`src/rtl/cdb_arbiter_if.sv`:
```
// Result handshakes from the ALU and LSB plus the registered common-data-bus broadcast.
// The arbiter connects through the slave modport; producers/consumers use master.
interface cdb_arbiter_if #(
    parameter int ROB_BIT = 4
);
    logic               alu_valid;
    logic [ROB_BIT-1:0] alu_rob_entry;
    logic [31:0]        alu_value;
    logic               alu_ready;

    logic               lsb_valid;
    logic [ROB_BIT-1:0] lsb_rob_entry;
    logic [31:0]        lsb_value;
    logic               lsb_ready;

    logic               cdb_valid;
    logic [ROB_BIT-1:0] cdb_rob_entry;
    logic [31:0]        cdb_value;
    logic               cdb_src;

    modport master (
        output alu_valid, alu_rob_entry, alu_value,
        input  alu_ready,
        output lsb_valid, lsb_rob_entry, lsb_value,
        input  lsb_ready,
        input  cdb_valid, cdb_rob_entry, cdb_value, cdb_src
    );

    modport slave (
        input  alu_valid, alu_rob_entry, alu_value,
        output alu_ready,
        input  lsb_valid, lsb_rob_entry, lsb_value,
        output lsb_ready,
        output cdb_valid, cdb_rob_entry, cdb_value, cdb_src
    );
endinterface

```
`src/rtl/cdb_arbiter.sv`:
```
// CDB arbiter: per-source result FIFOs (ALU, LSB) drained round-robin onto one
// registered broadcast bus; flushed by clear_up, frozen while rdy_in is low.
module cdb_arbiter #(
    parameter int ROB_BIT    = 4,
    parameter int FIFO_DEPTH = 4
) (
    input  logic         clk_in,
    input  logic         rst_in,
    input  logic         rdy_in,
    input  logic         clear_up,
    cdb_arbiter_if.slave bus
);
    localparam int PTR_W = $clog2(FIFO_DEPTH);
    localparam int CNT_W = PTR_W + 1;

    typedef struct packed {
        logic [ROB_BIT-1:0] rob_entry;
        logic [31:0]        value;
    } result_t;

    typedef enum logic {
        SRC_ALU = 1'b0,
        SRC_LSB = 1'b1
    } src_e;

    result_t          mem_q      [2][FIFO_DEPTH];
    logic [PTR_W-1:0] wr_ptr_q   [2];
    logic [PTR_W-1:0] wr_ptr_d   [2];
    logic [PTR_W-1:0] rd_ptr_q   [2];
    logic [PTR_W-1:0] rd_ptr_d   [2];
    logic [CNT_W-1:0] count_q    [2];
    logic [CNT_W-1:0] count_d    [2];
    src_e             last_grant_q, last_grant_d;
    logic             cdb_valid_q, cdb_valid_d;
    result_t          cdb_data_q, cdb_data_d;
    src_e             cdb_src_q, cdb_src_d;

    logic             in_valid   [2];
    result_t          in_data    [2];
    logic             ready      [2];
    logic             push       [2];
    logic             pop        [2];
    logic             nonempty   [2];
    logic             grant_any;
    src_e             grant_src;
    logic             advance;

    assign in_valid[0] = bus.alu_valid;
    assign in_valid[1] = bus.lsb_valid;
    assign in_data[0]  = '{rob_entry: bus.alu_rob_entry, value: bus.alu_value};
    assign in_data[1]  = '{rob_entry: bus.lsb_rob_entry, value: bus.lsb_value};

    // Ready looks at the registered count only, so a same-cycle pop never opens a slot.
    assign advance = rdy_in && !clear_up;

    always_comb begin
        for (int s = 0; s < 2; s++) begin
            nonempty[s] = (count_q[s] != '0);
            ready[s]    = rdy_in && !rst_in && !clear_up &&
                          (count_q[s] != CNT_W'(FIFO_DEPTH));
            push[s]     = in_valid[s] && ready[s];
        end

        grant_any = nonempty[0] || nonempty[1];
        if (nonempty[0] && nonempty[1]) begin
            grant_src = (last_grant_q == SRC_ALU) ? SRC_LSB : SRC_ALU;
        end else if (nonempty[0]) begin
            grant_src = SRC_ALU;
        end else begin
            grant_src = SRC_LSB;
        end

        pop[0] = advance && grant_any && (grant_src == SRC_ALU);
        pop[1] = advance && grant_any && (grant_src == SRC_LSB);
    end

    always_comb begin
        // NOTE: every next-state variable takes its held value first, so no path leaves one unassigned and no latch is inferred.
        wr_ptr_d     = wr_ptr_q;
        rd_ptr_d     = rd_ptr_q;
        count_d      = count_q;
        last_grant_d = last_grant_q;
        cdb_valid_d  = cdb_valid_q;
        cdb_data_d   = cdb_data_q;
        cdb_src_d    = cdb_src_q;

        if (rdy_in) begin
            if (clear_up) begin
                for (int s = 0; s < 2; s++) begin
                    wr_ptr_d[s] = '0;
                    rd_ptr_d[s] = '0;
                    count_d[s]  = '0;
                end
                last_grant_d = SRC_LSB;
                cdb_valid_d  = 1'b0;
                cdb_data_d   = '0;
                cdb_src_d    = SRC_ALU;
            end else begin
                for (int s = 0; s < 2; s++) begin
                    if (push[s]) wr_ptr_d[s] = wr_ptr_q[s] + PTR_W'(1);
                    if (pop[s])  rd_ptr_d[s] = rd_ptr_q[s] + PTR_W'(1);
                    count_d[s] = count_q[s] + CNT_W'(push[s]) - CNT_W'(pop[s]);
                end
                cdb_valid_d = grant_any;
                cdb_data_d  = grant_any ? mem_q[grant_src][rd_ptr_q[grant_src]] : '0;
                cdb_src_d   = grant_any ? grant_src : SRC_ALU;
                if (grant_any) last_grant_d = grant_src;
            end
        end
    end

    // NOTE: FIFO storage has no reset; the pointers and counts alone decide what is valid.
    always_ff @(posedge clk_in) begin
        for (int s = 0; s < 2; s++) begin
            if (push[s]) mem_q[s][wr_ptr_q[s]] <= in_data[s];
        end
    end

    // NOTE: state registers use non-blocking assignment so every flop samples pre-edge values.
    always_ff @(posedge clk_in) begin
        if (rst_in) begin
            for (int s = 0; s < 2; s++) begin
                wr_ptr_q[s] <= '0;
                rd_ptr_q[s] <= '0;
                count_q[s]  <= '0;
            end
            last_grant_q <= SRC_LSB;
            cdb_valid_q  <= 1'b0;
            cdb_data_q   <= '0;
            cdb_src_q    <= SRC_ALU;
        end else begin
            wr_ptr_q     <= wr_ptr_d;
            rd_ptr_q     <= rd_ptr_d;
            count_q      <= count_d;
            last_grant_q <= last_grant_d;
            cdb_valid_q  <= cdb_valid_d;
            cdb_data_q   <= cdb_data_d;
            cdb_src_q    <= cdb_src_d;
        end
    end

    assign bus.alu_ready     = ready[0];
    assign bus.lsb_ready     = ready[1];
    assign bus.cdb_valid     = cdb_valid_q;
    assign bus.cdb_rob_entry = cdb_data_q.rob_entry;
    assign bus.cdb_value     = cdb_data_q.value;
    assign bus.cdb_src       = cdb_src_q;
endmodule
```
`src/flat_wrapper.sv`:
```
// flat-port wrapper written by rule: the top's interface ports become plain ports
module cdb_arbiter_flat 
#(
    parameter int ROB_BIT    = 4,
    parameter int FIFO_DEPTH = 4
)
  (clk_in, rst_in, rdy_in, clear_up, bus_alu_valid, bus_alu_rob_entry, bus_alu_value, bus_alu_ready, bus_lsb_valid, bus_lsb_rob_entry, bus_lsb_value, bus_lsb_ready, bus_cdb_valid, bus_cdb_rob_entry, bus_cdb_value, bus_cdb_src);
  cdb_arbiter_if #(.ROB_BIT(ROB_BIT)) bus_i ();
  input  logic clk_in;
  input  logic rst_in;
  input  logic rdy_in;
  input  logic clear_up;
  input wire logic [$bits(bus_i.alu_valid)-1:0] bus_alu_valid;
  input wire logic [$bits(bus_i.alu_rob_entry)-1:0] bus_alu_rob_entry;
  input wire logic [$bits(bus_i.alu_value)-1:0] bus_alu_value;
  output wire logic [$bits(bus_i.alu_ready)-1:0] bus_alu_ready;
  input wire logic [$bits(bus_i.lsb_valid)-1:0] bus_lsb_valid;
  input wire logic [$bits(bus_i.lsb_rob_entry)-1:0] bus_lsb_rob_entry;
  input wire logic [$bits(bus_i.lsb_value)-1:0] bus_lsb_value;
  output wire logic [$bits(bus_i.lsb_ready)-1:0] bus_lsb_ready;
  output wire logic [$bits(bus_i.cdb_valid)-1:0] bus_cdb_valid;
  output wire logic [$bits(bus_i.cdb_rob_entry)-1:0] bus_cdb_rob_entry;
  output wire logic [$bits(bus_i.cdb_value)-1:0] bus_cdb_value;
  output wire logic [$bits(bus_i.cdb_src)-1:0] bus_cdb_src;
  assign bus_i.alu_valid = bus_alu_valid;
  assign bus_i.alu_rob_entry = bus_alu_rob_entry;
  assign bus_i.alu_value = bus_alu_value;
  assign bus_alu_ready = bus_i.alu_ready;
  assign bus_i.lsb_valid = bus_lsb_valid;
  assign bus_i.lsb_rob_entry = bus_lsb_rob_entry;
  assign bus_i.lsb_value = bus_lsb_value;
  assign bus_lsb_ready = bus_i.lsb_ready;
  assign bus_cdb_valid = bus_i.cdb_valid;
  assign bus_cdb_rob_entry = bus_i.cdb_rob_entry;
  assign bus_cdb_value = bus_i.cdb_value;
  assign bus_cdb_src = bus_i.cdb_src;
  cdb_arbiter #(.ROB_BIT(ROB_BIT), .FIFO_DEPTH(FIFO_DEPTH)) u_core (.clk_in(clk_in), .rst_in(rst_in), .rdy_in(rdy_in), .clear_up(clear_up), .bus(bus_i));
endmodule
```
`config.mk`:
```
export PLATFORM = asap7
export DESIGN_NAME = cdb_arbiter_flat
export DESIGN_NICKNAME = d
export VERILOG_FILES = /design/src/rtl/cdb_arbiter_if.sv /design/src/rtl/cdb_arbiter.sv /design/src/flat_wrapper.sv
export SDC_FILE = /design/constraint.sdc
export NUM_CORES = 1
export LEC_CHECK = 0
export BUFFER_PORTS_ARGS = -buffer_cell BUFx2_ASAP7_75t_R
export CELL_PAD_IN_SITES_DETAIL_PLACEMENT = 0
export CELL_PAD_IN_SITES_GLOBAL_PLACEMENT = 1
export CORE_UTILIZATION = 35
export CORNER = BC
export DETAILED_ROUTE_END_ITERATION = 8
export HOLD_SLACK_MARGIN = 10.0
export PLACE_DENSITY_LB_ADDON = 0.1
export SETUP_SLACK_MARGIN = 40.0
export SYNTH_ARGS = -nofsm -noshare
export SYNTH_HDL_FRONTEND = slang
export SYNTH_SLANG_ARGS = --single-unit
```
`constraint.sdc`:
```
# times in ps, capacitances in fF
create_clock -name clk_in -period 505 [get_ports clk_in]
set_input_delay 101 -clock clk_in [delete_from_list [all_inputs] [get_ports clk_in]]
set_output_delay 101 -clock clk_in [all_outputs]
set_load 0.5 [all_outputs]
```
# Yosys cells after proc, flatten, opt, wreduce, memory -nomap -nowiden
# Memory sizes are Yosys's and may differ from the RTL's.
# Cells that the tools add are included.
[op_classes]
add_sub_neg = 8
n_mux = 31
bitwise_logic = 5
n_eq_ne = 2
reduce_logical = 28
magnitude_cmp = 6
[ops]
columns = ["cell", "n"]
rows = [
  ["$mux 144", 2],
  ["$mux 36", 6],
  ["$demux 36 s2", 2],
  ["$bmux 36 s2", 1],
  ["$mux 2", 7],
  ["$logic_and 1x1->1", 13],
  ["$mux 1", 10],
  ["$reduce_and 2->1", 5],
  ["$reduce_bool 2->1", 5],
  ["$ge 3x3->1 const B", 3],
  ["$not 2->3", 3],
  ["$add 2x1->2 const B", 4],
  ["$mux 4", 2],
  ["$add 3x1->3", 2],
  ["$lt 3x1->1 const B", 2],
  ["$mux 6", 1],
  ["$ne 3x3->1 const B", 2],
  ["$reduce_bool 3->1", 2],
  ["$sub 3x1->3", 2],
  ["$ge 2x2->1 const B", 1],
  ["$logic_not 1->1", 2],
  ["$not 1->2", 1],
  ["$logic_or 1x1->1", 1],
  ["$not 1->1", 1],
]
[totals]
ram_bits = 288
output_inout_bits = 40
in_bits = 78
n_memories = 1
regBits = 53
[memory_table]
columns = ["name", "words", "width", "rd", "rd_ports_with_merged_regs", "write_ports", "line_no", "source"]
rows = [
  ["u_core.mem_q", 2, 144, 1, 0, 2, "cdb_arbiter.sv:26", "result_t mem_q [2][FIFO_DEPTH];"],
]

# Longest topological paths before layout
# Gate-level depths: netlist of the first run.
[logic_depth]
depth_word = 13
ltp_mapped = 11
depth_no_buf = 9

# Worst setup path before layout of the first run
# No wires, ideal clock.
[synth_timing]
path_kind = "input to register"
from = "in clear_up"
to = "reg u_core.count_q[5] (netlist bit)"
slack_ps = 207.9
n_path_buf = 3
path_stages = 11
t_required_ps = 489.9
arrival_time_ps = 282.0
setup_ps = 15.1
path_cell_list = "BUFx6f INVx4 AND3x1 BUFx6f OA211x2 BUFx6f AND2x2 FAx1 XOR2x2 AO21x1 OA21x2"
[synth_via]
elab_chain_len = 7
word_cells_on_any_way = 10
classes_between = "add/sub: 2; mux: 1; reduce/logical: 7"
[synth_lines]
columns = ["element", "line_no", "source"]
rows = [
  ["start, declared", "flat_wrapper.sv:12", "input logic clear_up;"],
  ["$logic_not 1->1", "cdb_arbiter.sv:54, cdb_arbiter.sv:59", ""],
  ["$logic_and 1x1->1 (2 in series)", "cdb_arbiter.sv:59", "ready[s] = rdy_in && !rst_in && !clear_up &&"],
  ["$logic_and 1x1->1", "cdb_arbiter.sv:61", "push[s] = in_valid[s] && ready[s];"],
  ["$add 3x1->3", "cdb_arbiter.sv:102", "count_d[s] = count_q[s] + CNT_W'(push[s]) - CNT_W'(pop[s]);"],
  ["$sub 3x1->3", "cdb_arbiter.sv:102", ""],
  ["$mux 6 *", "cdb_arbiter.sv:88", "if (clear_up) begin"],
  ["end signal, assigned", "cdb_arbiter.sv:134", "count_q <= count_d;"],
  ["end, declared", "cdb_arbiter.sv:31", "logic [CNT_W-1:0] count_q [2];"],
]
# Mark *: on every way between the ends. The rest lies on a longest branch, timed or not.
# A chain may end at the register's enable or synchronous reset.

# Worst setup path in the final report of the first run
[layout_timing]
from = "in rdy_in"
to = "out bus_lsb_ready"
[layout_via]
elab_chain_len = 3
[layout_lines]
columns = ["element", "line_no", "source"]
rows = [
  ["start, declared", "flat_wrapper.sv:11", "input logic rdy_in;"],
  ["$logic_and 1x1->1 (3 in series)", "cdb_arbiter.sv:59", ""],
  ["end, declared", "flat_wrapper.sv:20", "output wire logic [$bits(bus_i.lsb_ready)-1:0] bus_lsb_ready;"],
]
# No other way between the ends.

==> results.json, run 1 <==
{
  "outcome": "completed",
  "die_x_um": 27.6,
  "drc": 0,
  "fin_skew_ps": 7.52,
  "port_buffers": 117,
  "wl_um": 5360,
  "cts_buffer_depth": 3,
  "place_inst": 1933,
  "worst_pin_slew_ps": 140,
  "period_needed_ps": 328,
  "power_leakage_uw": 0.158,
  "post_cts_resize_count": 0,
  "syn2layout_area_growth_pct": 4.01,
  "required_ps": 404,
  "drv_slew": 0,
  "synth_seq_cells": 341,
  "netlist_area_um2": 230,
  "boundaryPins": 118,
  "fmax_ghz": 3.05,
  "ir_drop_mv": 3.62,
  "slew-limit-headroom_pct": 56.2,
  "final_layout_size_suffix_gt1_share_pct": 39.9,
  "timing.rr.start": "u_core.count_q[3]",
  "finalSetupViolCount": 0,
  "multiInputGateArea_um2": 108,
  "n_antenna_cell": 0,
  "die_h_um": 27.6,
  "final_nets": 1798,
  "min_from": "u_core.bus.cdb_valid",
  "async_flop_share_pct": 0,
  "finalCritPeriodShare_pct": 64.9,
  "grt_remaining_overflow": 0,
  "cp.arrival_ps": 227,
  "cts_tree": "built",
  "regArea_um2": 99.5,
  "rsz0062_at_grt": "no",
  "start_kind": "primary input",
  "syn_area_per_cell_um2": 0.137,
  "yosysWarningCount": 1,
  "hp-class": "reg -> reg",
  "core-area_um2": 650,
  "critPathMaxFanout": 21,
  "final_cells": 1966,
  "dr.pass1.iters": 5,
  "wl_per_cell_um": 2.73,
  "reg2reg_to": "u_core.bus.cdb_value[4]",
  "reg2regPathDepth": 6,
  "via_per_inst": 7.21,
  "clock_sinks": 341,
  "grt_use_total_pct": 8.23,
  "clk_latency_ps": 69,
  "critical_path_class": "in -> out",
  "die-area_um2": 764,
  "drt_iter0_drc": 281,
  "post-cts-setup-buffers": 0,
  "cts-buffers-inserted": 19,
  "r2r_slack_ps": 180,
  "grt_pass1_wl_um": 7780,
  "path_clk_slew_ps": 16,
  "holdPathEnd": "u_core.bus.cdb_valid",
  "synth_nets": 1756,
  "fin_setup_tns_ps": 0,
  "cts_hold_buf": 0,
  "start_util_pct": 35.4,
  "fillers": 3114,
  "drtAntennaViolNets": 0,
  "synth_cell_types": 30,
  "synth_ff_type": "DFFHQNx1",
  "hold_viol_final": 0,
  "end_kind": "output pin",
  "ys_seq_area_share_pct": 43.2,
  "max_cap_violations": 0,
  "hold_depth": 2,
  "powerDensity_nw_per_um2": 13300,
  "vias": 14200,
  "grt_max_degree": 80,
  "ctsHtreeMaxLevel": 1,
  "cts_root_buf": "BUFx8",
  "postSynthCellCount": 1676,
  "grt_pass1_vias": 12700,
  "rows": 94,
  "routabilityCongestion": 0.545,
  "hpwlAfterDp_um": 3640
}
## cell usage after synthesis (15+ instances only)
master    instances  area share [%]
AO21x1           88             3.3
BUFx3            25            0.95
OA211x2         127             6.4
BUFx12f          40             4.6
NOR2x1          294              11
OR3x1            43             1.6
AOI211x1         15             1.1
AO221x1          22             1.4
DFFHQNx1        341              43
AND2x2           65             2.5
AO21x2          263              12
NAND2x1          78             3.0
OA21x2           31             1.4
AOI21x1          25             1.3
BUFx2            61             1.9
INVx1           117             2.2
## critical path, stage by stage
cell,delay [ps]
BUFx2,34
AND3x1,49
OA21x2,23
BUFx2,13
## cell families after synthesis
| logic type | count (synthesis) | share of synthesized area (%) |
|---|---|---|
| buffers and inverters | 248 | 9.96 |
| AOI/OAI and AO/OA | 581 | 27.2 |
| adders and majority gates | 2 | 0.177 |
| xor gates and xnor gates | 8 | 0.557 |
| and+or+nand+nor | 496 | 18.9 |
| DFF | 341 | 43.2 |
## where the power goes
group	internal, uW	total [uW]	switching [uW]
logic	555	964	409
clock network	415	791	375
registers	1310	1430	122
total	2280	3180	906
## metrics by stage
step                hold slack [ps]  worst slack (ps)  instance area (um^2)  total power (uW)  util (%)
floorplan                      42.4               208                   230              2290         -
global placement               45.5               138                   232              2440      35.7
detailed placement             45.8               134                   232              2450      35.7
CTS                            44.0               177                   239              3220      36.9
global route                   43.3               171                   239              3290      36.9
finish                         46.5               177                   239              3180      36.9
## cells in the final DEF, fill, tap and decap left out, types with 15 or more instances in the layout
| cell | n |
|---|---|
| NAND2x1 | 78 |
| NOR2x1 | 294 |
| BUFx16f | 16 |
| AO21x2 | 263 |
| OA211x2 | 127 |
| INVx1 | 117 |
| BUFx3 | 22 |
| AOI21x1 | 25 |
| BUFx2 | 118 |
| AO21x1 | 88 |
| OR3x1 | 43 |
| AND2x2 | 65 |
| DFFHQNx1 | 340 |
| AOI211x1 | 15 |
| AO221x1 | 22 |
| OA21x2 | 31 |
## metal layers
layer | vias up | GRT usage [%] | wire length [um]
M1 | 5702 | - | -
M2 | 7911 | 18.3 | 2170
M3 | 470 | 18.2 | 2780
M4 | 101 | 1.72 | 264
M5 | 0 | 1.42 | 141
M6 | 0 | 0 | 0
M7 | - | 0 | 0
## registers in the layout, indices dropped and copies added, names as in the netlist
signal	count
u_core.mem_q	288
u_core.bus.cdb_value	32
u_core.count_q	6
u_core.bus.cdb_rob_entry	4
u_core.rd_ptr_q	4
u_core.wr_ptr_q	4
u_core.bus.cdb_src	1
u_core.bus.cdb_valid	1
u_core.last_grant_q	1
## how the worst max path moves through the flow
| stage | cells after the start | to | startpoint |
|---|---|---|---|
| floorplan | 11 | u_core.count_q[5] | clear_up |
| global placement | 7 | u_core.mem_q[1][130] | rdy_in |
| detailed placement | 7 | u_core.mem_q[0][48] | rdy_in |
| CTS | 4 | bus_alu_ready | rdy_in |
| global route | 6 | u_core.bus.cdb_rob_entry[1] | u_core.count_q[4] |
| finish | 4 | bus_lsb_ready | rdy_in |
## final cells by class
| cell class | count | share of cell area [%] |
|---|---|---|
| multi-input combinational | 1087 | 45.0 |
| sequential | 341 | 41.5 |
| timing repair buffer | 151 | 5.10 |
| clock buffer | 27 | 3.06 |
| tap | 236 | 2.87 |
| inverter | 118 | 2.17 |
| clock inverter | 6 | 0.213 |
(Power assumes the default switching activity.)
==> inputs of run 2 (changes only) <==
==> constraint.sdc (replaced) <==
# times in ps, capacitances in fF
create_clock -name clk_in -period 260 [get_ports clk_in]
set_input_delay 52 -clock clk_in [delete_from_list [all_inputs] [get_ports clk_in]]
set_output_delay 52 -clock clk_in [all_outputs]
set_load 0.5 [all_outputs]
==> run 2 against run 1 <==
Against the previous run:
- sequential cell count unchanged
- clock skew up 0.56 ps
- sequential power up 100%
- first-iteration DRC count up 20%
- critical path type is now reg -> reg
==> results.json, run 2 (synthesis results as in run 1) <==
{
  "ir_drop_mv": 6.71,
  "clock_sinks": 341,
  "drv_slew": 0,
  "fmax_ghz": 4.31,
  "drtAntennaViolNets": 0,
  "grt_pass1_vias": 14000,
  "power_leakage_uw": 0.195,
  "timing.rr.start": "u_core.count_q[4]",
  "holdWs_ps": 13.2,
  "drc": 0,
  "critPathMaxFanout": 5,
  "path_clk_slew_ps": 18,
  "n_antenna_cell": 0,
  "grt_pass1_wl_um": 8130,
  "period_needed_ps": 232,
  "via_per_inst": 6.99,
  "powerDensity_nw_per_um2": 24200,
  "fin_skew_ps": 8.08,
  "die_x_um": 27.6,
  "r2r_slack_ps": 28,
  "hold_viol_final": 0,
  "cts_root_buf": "BUFx8",
  "slowest_stage": "DFFHQNx2",
  "wl_um": 5540,
  "final_layout_size_suffix_gt1_share_pct": 57.5,
  "ctsHtreeMaxLevel": 1,
  "final_common_cell": "DFFHQNx1",
  "boundaryPins": 118,
  "wl_per_cell_um": 2.55,
  "hold_depth": 3,
  "syn2layout_area_growth_pct": 18.3,
  "finalSetupViolCount": 0,
  "min_from": "bus_alu_value[10]",
  "stdcell_area_um2": 272,
  "reg2regPathDepth": 9,
  "max_cap_violations": 0,
  "routabilityCongestion": 0.539,
  "cp.arrival_ps": 299,
  "finalCritPeriodShare_pct": 89.3,
  "grt_use_total_pct": 8.53,
  "drt_iter0_drc": 338,
  "fin_setup_tns_ps": 0,
  "rsz0062_at_grt": "yes",
  "rows": 94,
  "cp_cell_sequence": "AND3x4 > AO21x2 > AND3x4 > BUFx4f > AND2x4 > FAx1 > XNOR2x2 > AO21x1 > OA21x2",
  "final_cell_mix": "DFFHQNx1 (336), AO21x2 (266), BUFx2 (248), NOR2x2 (204), OA211x2 (127)",
  "worst_pin_slew_ps": 88.6,
  "cts-buffers-inserted": 20,
  "placed_area_um2": 250,
  "outcome": "completed",
  "finalPower_uw": 6590,
  "cts_buffer_depth": 3,
  "reg2reg_to": "u_core.count_q[2]",
  "holdPathEnd": "u_core.mem_q[0][46]",
  "critical_path_class": "reg -> reg",
  "dr.pass1.iters": 4,
  "hp-class": "in -> reg",
  "slowest_delay_ps": 44,
  "final_nets": 2004,
  "port_buffers": 117,
  "critPathTopFamily": "simple AND/OR/NAND/NOR gates",
  "core-area_um2": 650,
  "clk_latency_ps": 70,
  "slew-limit-headroom_pct": 72.3,
  "grt_remaining_overflow": 0,
  "cts_tree": "built",
  "die_h_um": 27.6,
  "grt_max_degree": 56,
  "cp_common_cell": "AND3x4",
  "start_kind": "register",
  "hpwlAfterDp_um": 3910,
  "end_kind": "register",
  "largest_reg_flops": 288,
  "vias": 15200,
  "required_ps": 326,
  "critPathBufInv": 1,
  "die-area_um2": 764,
  "start_util_pct": 35.4
}
[run 2: cell count changes in the layout (fill, tap and decap cells not counted), moves of 5 or more]
cell    previous run  this run
AND3x4             0         8
BUFx6f            12        33
NOR2x2             0       204
BUFx3             22        66
NOR2x1           294        90
AND2x2            65        60
AND2x4             0         5
BUFx2            118       248
[run 2: per-layer routing]
layer | share of wire, % | vias up | track usage (%) | wire length, um
M7 | 0 | - | 0 | 0
M6 | 0 | 0 | 0 | 0
M5 | 2.2 | 0 | 1.25 | 123
M4 | 4.8 | 93 | 1.44 | 265
M3 | 52 | 545 | 19.2 | 2900
M2 | 41 | 8424 | 19.1 | 2250
M1 | - | 6119 | - | -
[run 2: worst reg2reg max path, stage delays in order, from the launching register on]
cell and delay, ps:
DFFHQNx2 44, AND3x4 26, AO21x2 26, AND3x4 23
BUFx4f 16, AND2x4 15, FAx1 18, XNOR2x2 30
AO21x1 15, OA21x2 16
[run 2: report_power, final]
| group | internal [uW] | total (uW) | switching [uW] |
|---|---|---|---|
| Clock | 809 | 1540 | 734 |
| Combinational | 1330 | 2180 | 850 |
| Sequential | 2540 | 2870 | 323 |
[run 2: area by class of cell]
cell class	count	area, um^2
clock buffers	30	7.48
clock inverters	4	0.627
fillers	3243	377
inverters	118	5.23
multi-input cells	1090	122
flip-flops and latches	341	99.5
well taps	236	6.88
repair buffers	353	31.0
[run 2: how the worst max path moves through the flow]
stage,from,endpoint,slack (ps),depth (start not counted)
final,u_core.count_q[4],u_core.count_q[2],28,9
after floorplan,u_core.count_q[4],u_core.count_q[5],-5,10
after detailed placement,u_core.count_q[0],u_core.bus.cdb_rob_entry[2],8,7
after global routing,u_core.count_q[1],bus_lsb_ready,23,4
after global placement,clear_up,u_core.mem_q[1][20],13,8
after CTS,u_core.count_q[0],u_core.count_q[2],27,9
[run 2: repair_timing]
action	in CTS	in global routing
gates resized for setup	12	20
endpoints found under the hold margin	288	12
endpoints found under the setup margin	122	133
pin swaps	3	11
setup buffers	13	21
gates cloned	2	3
hold buffers	121	5
[run 2: metrics by stage]
| step | std cells | utilization [%] | setup WS, ps |
|---|---|---|---|
| floorplan | 1676 | - | -4.61 |
| global placement | 1973 | 38.4 | 12.6 |
| detailed placement | 1973 | 38.4 | 8.14 |
| CTS | 2143 | 41.3 | 26.8 |
| global route | 2172 | 41.9 | 23.4 |
| finish | 2172 | 41.9 | 27.7 |
==> inputs of run 3 (changes only) <==
--- a/config.mk
+++ b/config.mk
@@ -5,6 +5,7 @@
 export SDC_FILE = /design/constraint.sdc
 export NUM_CORES = 1
 export LEC_CHECK = 0
+export ABC_AREA = 1
 export BUFFER_PORTS_ARGS = -buffer_cell BUFx2_ASAP7_75t_R
 export CELL_PAD_IN_SITES_DETAIL_PLACEMENT = 0
 export CELL_PAD_IN_SITES_GLOBAL_PLACEMENT = 1
==> run 3 against run 2 <==
Against the previous run:
- register-to-register slack got worse by 9.8 ps
- critical path depth rose by 1
- highest routed layer unchanged
- global-route usage rose by 0.19 points
- sequential cell count unchanged
- clock power up 4%
- largest cell class unchanged
- sequential power decreased by 20%
==> results.json, run 3 <==
{
  "outcome": "completed",
  "port_buffers": 117,
  "final_nets": 2480,
  "slew-limit-headroom_pct": 64.2,
  "hold_viol_final": 0,
  "grt_pass1_vias": 15900,
  "end_kind": "register",
  "cts_buffer_depth": 3,
  "finalPower_uw": 4590,
  "ctsHtreeMaxLevel": 1,
  "grt_use_total_pct": 8.72,
  "stdcell_area_um2": 307,
  "fmax_ghz": 4.13,
  "ir_drop_mv": 7.35,
  "multiInputGateArea_um2": 137,
  "slowest_delay_ps": 45,
  "synth_nets": 2150,
  "hp-class": "in -> reg",
  "combPwrFrac_pct": 15.2,
  "largest_reg_flops": 288,
  "syn_area_per_cell_um2": 0.123,
  "critPathTopFamily": "simple AND/OR/NAND/NOR gates",
  "yosysWarningCount": 1,
  "cp_cell_sequence": "BUFx6f > NAND3x2 > NAND2x2 > BUFx8 > NAND2x1 > OAI21x1 > NOR2x1 > NOR2x1 > OAI21x1 > NAND2x1",
  "power_frac_seq_pct": 49.9,
  "synth_ff_type": "DFFHQNx1",
  "fin_skew_ps": 7.27,
  "post-synth-top-area-cell": "DFFHQNx1",
  "critical_path_class": "reg -> reg",
  "final_layout_size_suffix_gt1_share_pct": 27.6,
  "critPathMaxFanout": 46,
  "finalSetupViolCount": 0,
  "synth_cell_types": 29,
  "wl_um": 6420,
  "drt_iter0_drc": 204,
  "internal-power_uw": 3390,
  "pwr-share-clk_pct": 34.9,
  "wl_per_cell_um": 2.41,
  "m3_length_um": 3090,
  "max_cap_violations": 0,
  "syn2layout_area_growth_pct": 20.3,
  "boundaryPins": 118,
  "drtAntennaViolNets": 0,
  "drv_slew": 0,
  "via_per_inst": 6.70,
  "worst_pin_slew_ps": 115,
  "powerDensity_nw_per_um2": 15000,
  "fillers": 3771,
  "die_h_um": 29.0,
  "yosysMostFrequentCell": "NOR2x1",
  "die-area_um2": 841,
  "grt_max_degree": 48,
  "cp.arrival_ps": 305,
  "netlist_area_um2": 255,
  "postSynthCellCount": 2070,
  "final_cells": 2661,
  "clk_latency_ps": 70,
  "ys_seq_area_share_pct": 39.0,
  "slowest_stage": "DFFHQNx2",
  "die_x_um": 29.0,
  "dr.pass1.iters": 3,
  "grt_remaining_overflow": 0,
  "power_leakage_uw": 0.218,
  "critPathBufInv": 2,
  "synth_top_area_share_pct": 39.0,
  "final_cell_mix": "NOR2x1 (349), DFFHQNx1 (337), INVx1 (274), BUFx2 (264), OAI21x1 (258)",
  "routabilityCongestion": 0.547,
  "finalCritPeriodShare_pct": 93.1,
  "synth.area.top_cells": "DFFHQNx1 (39%), NOR2x1 (12%), OAI21x1 (12%)",
  "cts_root_buf": "BUFx8",
  "grt_pass1_wl_um": 9120,
  "required_ps": 323,
  "clock_sinks": 341,
  "final_common_cell": "NOR2x1",
  "placed_area_um2": 271,
  "n_antenna_cell": 0,
  "core-area_um2": 720,
  "switchingPower_uw": 1200,
  "wl_m2_um": 2890,
  "rsz0062_at_grt": "yes",
  "m4WireLength_um": 315,
  "cts_tree": "built",
  "switching_share_pct": 26.2,
  "synth_common_cells": "NOR2x1 (356), DFFHQNx1 (341), INVx1 (275)",
  "synth_seq_cells": 341,
  "place_inst": 2389,
  "drc": 0,
  "vias": 17800,
  "rows": 99,
  "path_clk_slew_ps": 15,
  "period_needed_ps": 242,
  "start_kind": "register",
  "cts-buffers-inserted": 21,
  "r2r_slack_ps": 18,
  "hpwlAfterDp_um": 4030,
  "start_util_pct": 35.4,
  "async_flop_share_pct": 0,
  "regArea_um2": 99.5
}
## run 3: changes by cell type after synthesis, sizes merged, moves of 67 or more
| cell | before | now |
|---|---|---|
| OA211 | 127 | 1 |
| OA21 | 31 | 101 |
| INV | 118 | 279 |
| NAND2 | 78 | 275 |
| AO21 | 351 | 158 |
| NAND3 | 1 | 68 |
| OAI21 | 5 | 258 |
## run 3: path summary, 6_finish.rpt
kind / start / end / cells past startpoint
min reg2reg: u_core.mem_q[1][13] / u_core.mem_q[1][13] / 1
max reg2reg: u_core.count_q[4] / u_core.bus.cdb_value[15] / 10
max: u_core.count_q[4] / u_core.bus.cdb_value[15] / 10
min: bus_lsb_value[17] / u_core.mem_q[1][17] / 4
## run 3: repair_timing
| action | in CTS | in global routing |
|---|---|---|
| cloned | 1 | 12 |
| endpoints found under the hold margin | 170 | 9 |
| hold buffers | 137 | 5 |
| setup buffers | 18 | 63 |
| gates resized for setup | 55 | 92 |
| pin swaps | 14 | 56 |
| setup endpoints to repair | 100 | 152 |
## run 3: cell families (layout without fill, tap and decap cells)
kind of cell | count (synthesis) | count (layout) | synth area share, %
compound gates | 586 | 586 | 24.6
xor+xnor | 5 | 5 | 0.314
fa+ha+maj | 2 | 2 | 0.160
buf+inv | 409 | 752 | 8.79
flops | 341 | 341 | 39.0
simple gates | 727 | 727 | 27.2
## run 3: per-layer routing
metal	part of all wire [%]	track usage [%]
M7	0	0
M6	0	0
M4	4.9	1.30
M3	48	17.8
M2	45	22.0
M5	2.0	1.11
## run 3: tightest hold or removal path: stages
cell and delay, ps:
BUFx2 11, BUFx2 13, INVx1 11, OAI21x1 7
## run 3: power groups by stage
stage / Clock, uW / Combinational [uW] / Sequential [uW]
after floorplan: 0 / 512 / 2350
after global placement: 0 / 609 / 2360
after detailed placement: 0 / 613 / 2350
after CTS: 1630 / 676 / 2290
after global routing: 1680 / 735 / 2290
final: 1600 / 699 / 2290
## run 3: layout make-up
type / count / share of cell area [%]
Multi-Input combinational cell: 1320 / 44.8
Inverter: 279 / 4.02
Clock buffer: 33 / 2.63
Clock inverter: 3 / 0.0807
Timing Repair Buffer: 437 / 13.7
Tap cell: 248 / 2.36
Sequential cell: 341 / 32.4
## run 3: stage by stage
stage                     TNS (ps)  setup WS, ps  utilization (%)  hold slack [ps]
after floorplan            -0.0782       -0.0782                -             35.1
after global placement           0          4.70             37.6             35.9
after detailed placement         0          2.93             37.6             36.2
after CTS                        0          29.8             40.8             10.1
after global routing             0          15.8             42.6             9.89
final                            0          17.9             42.6             12.8
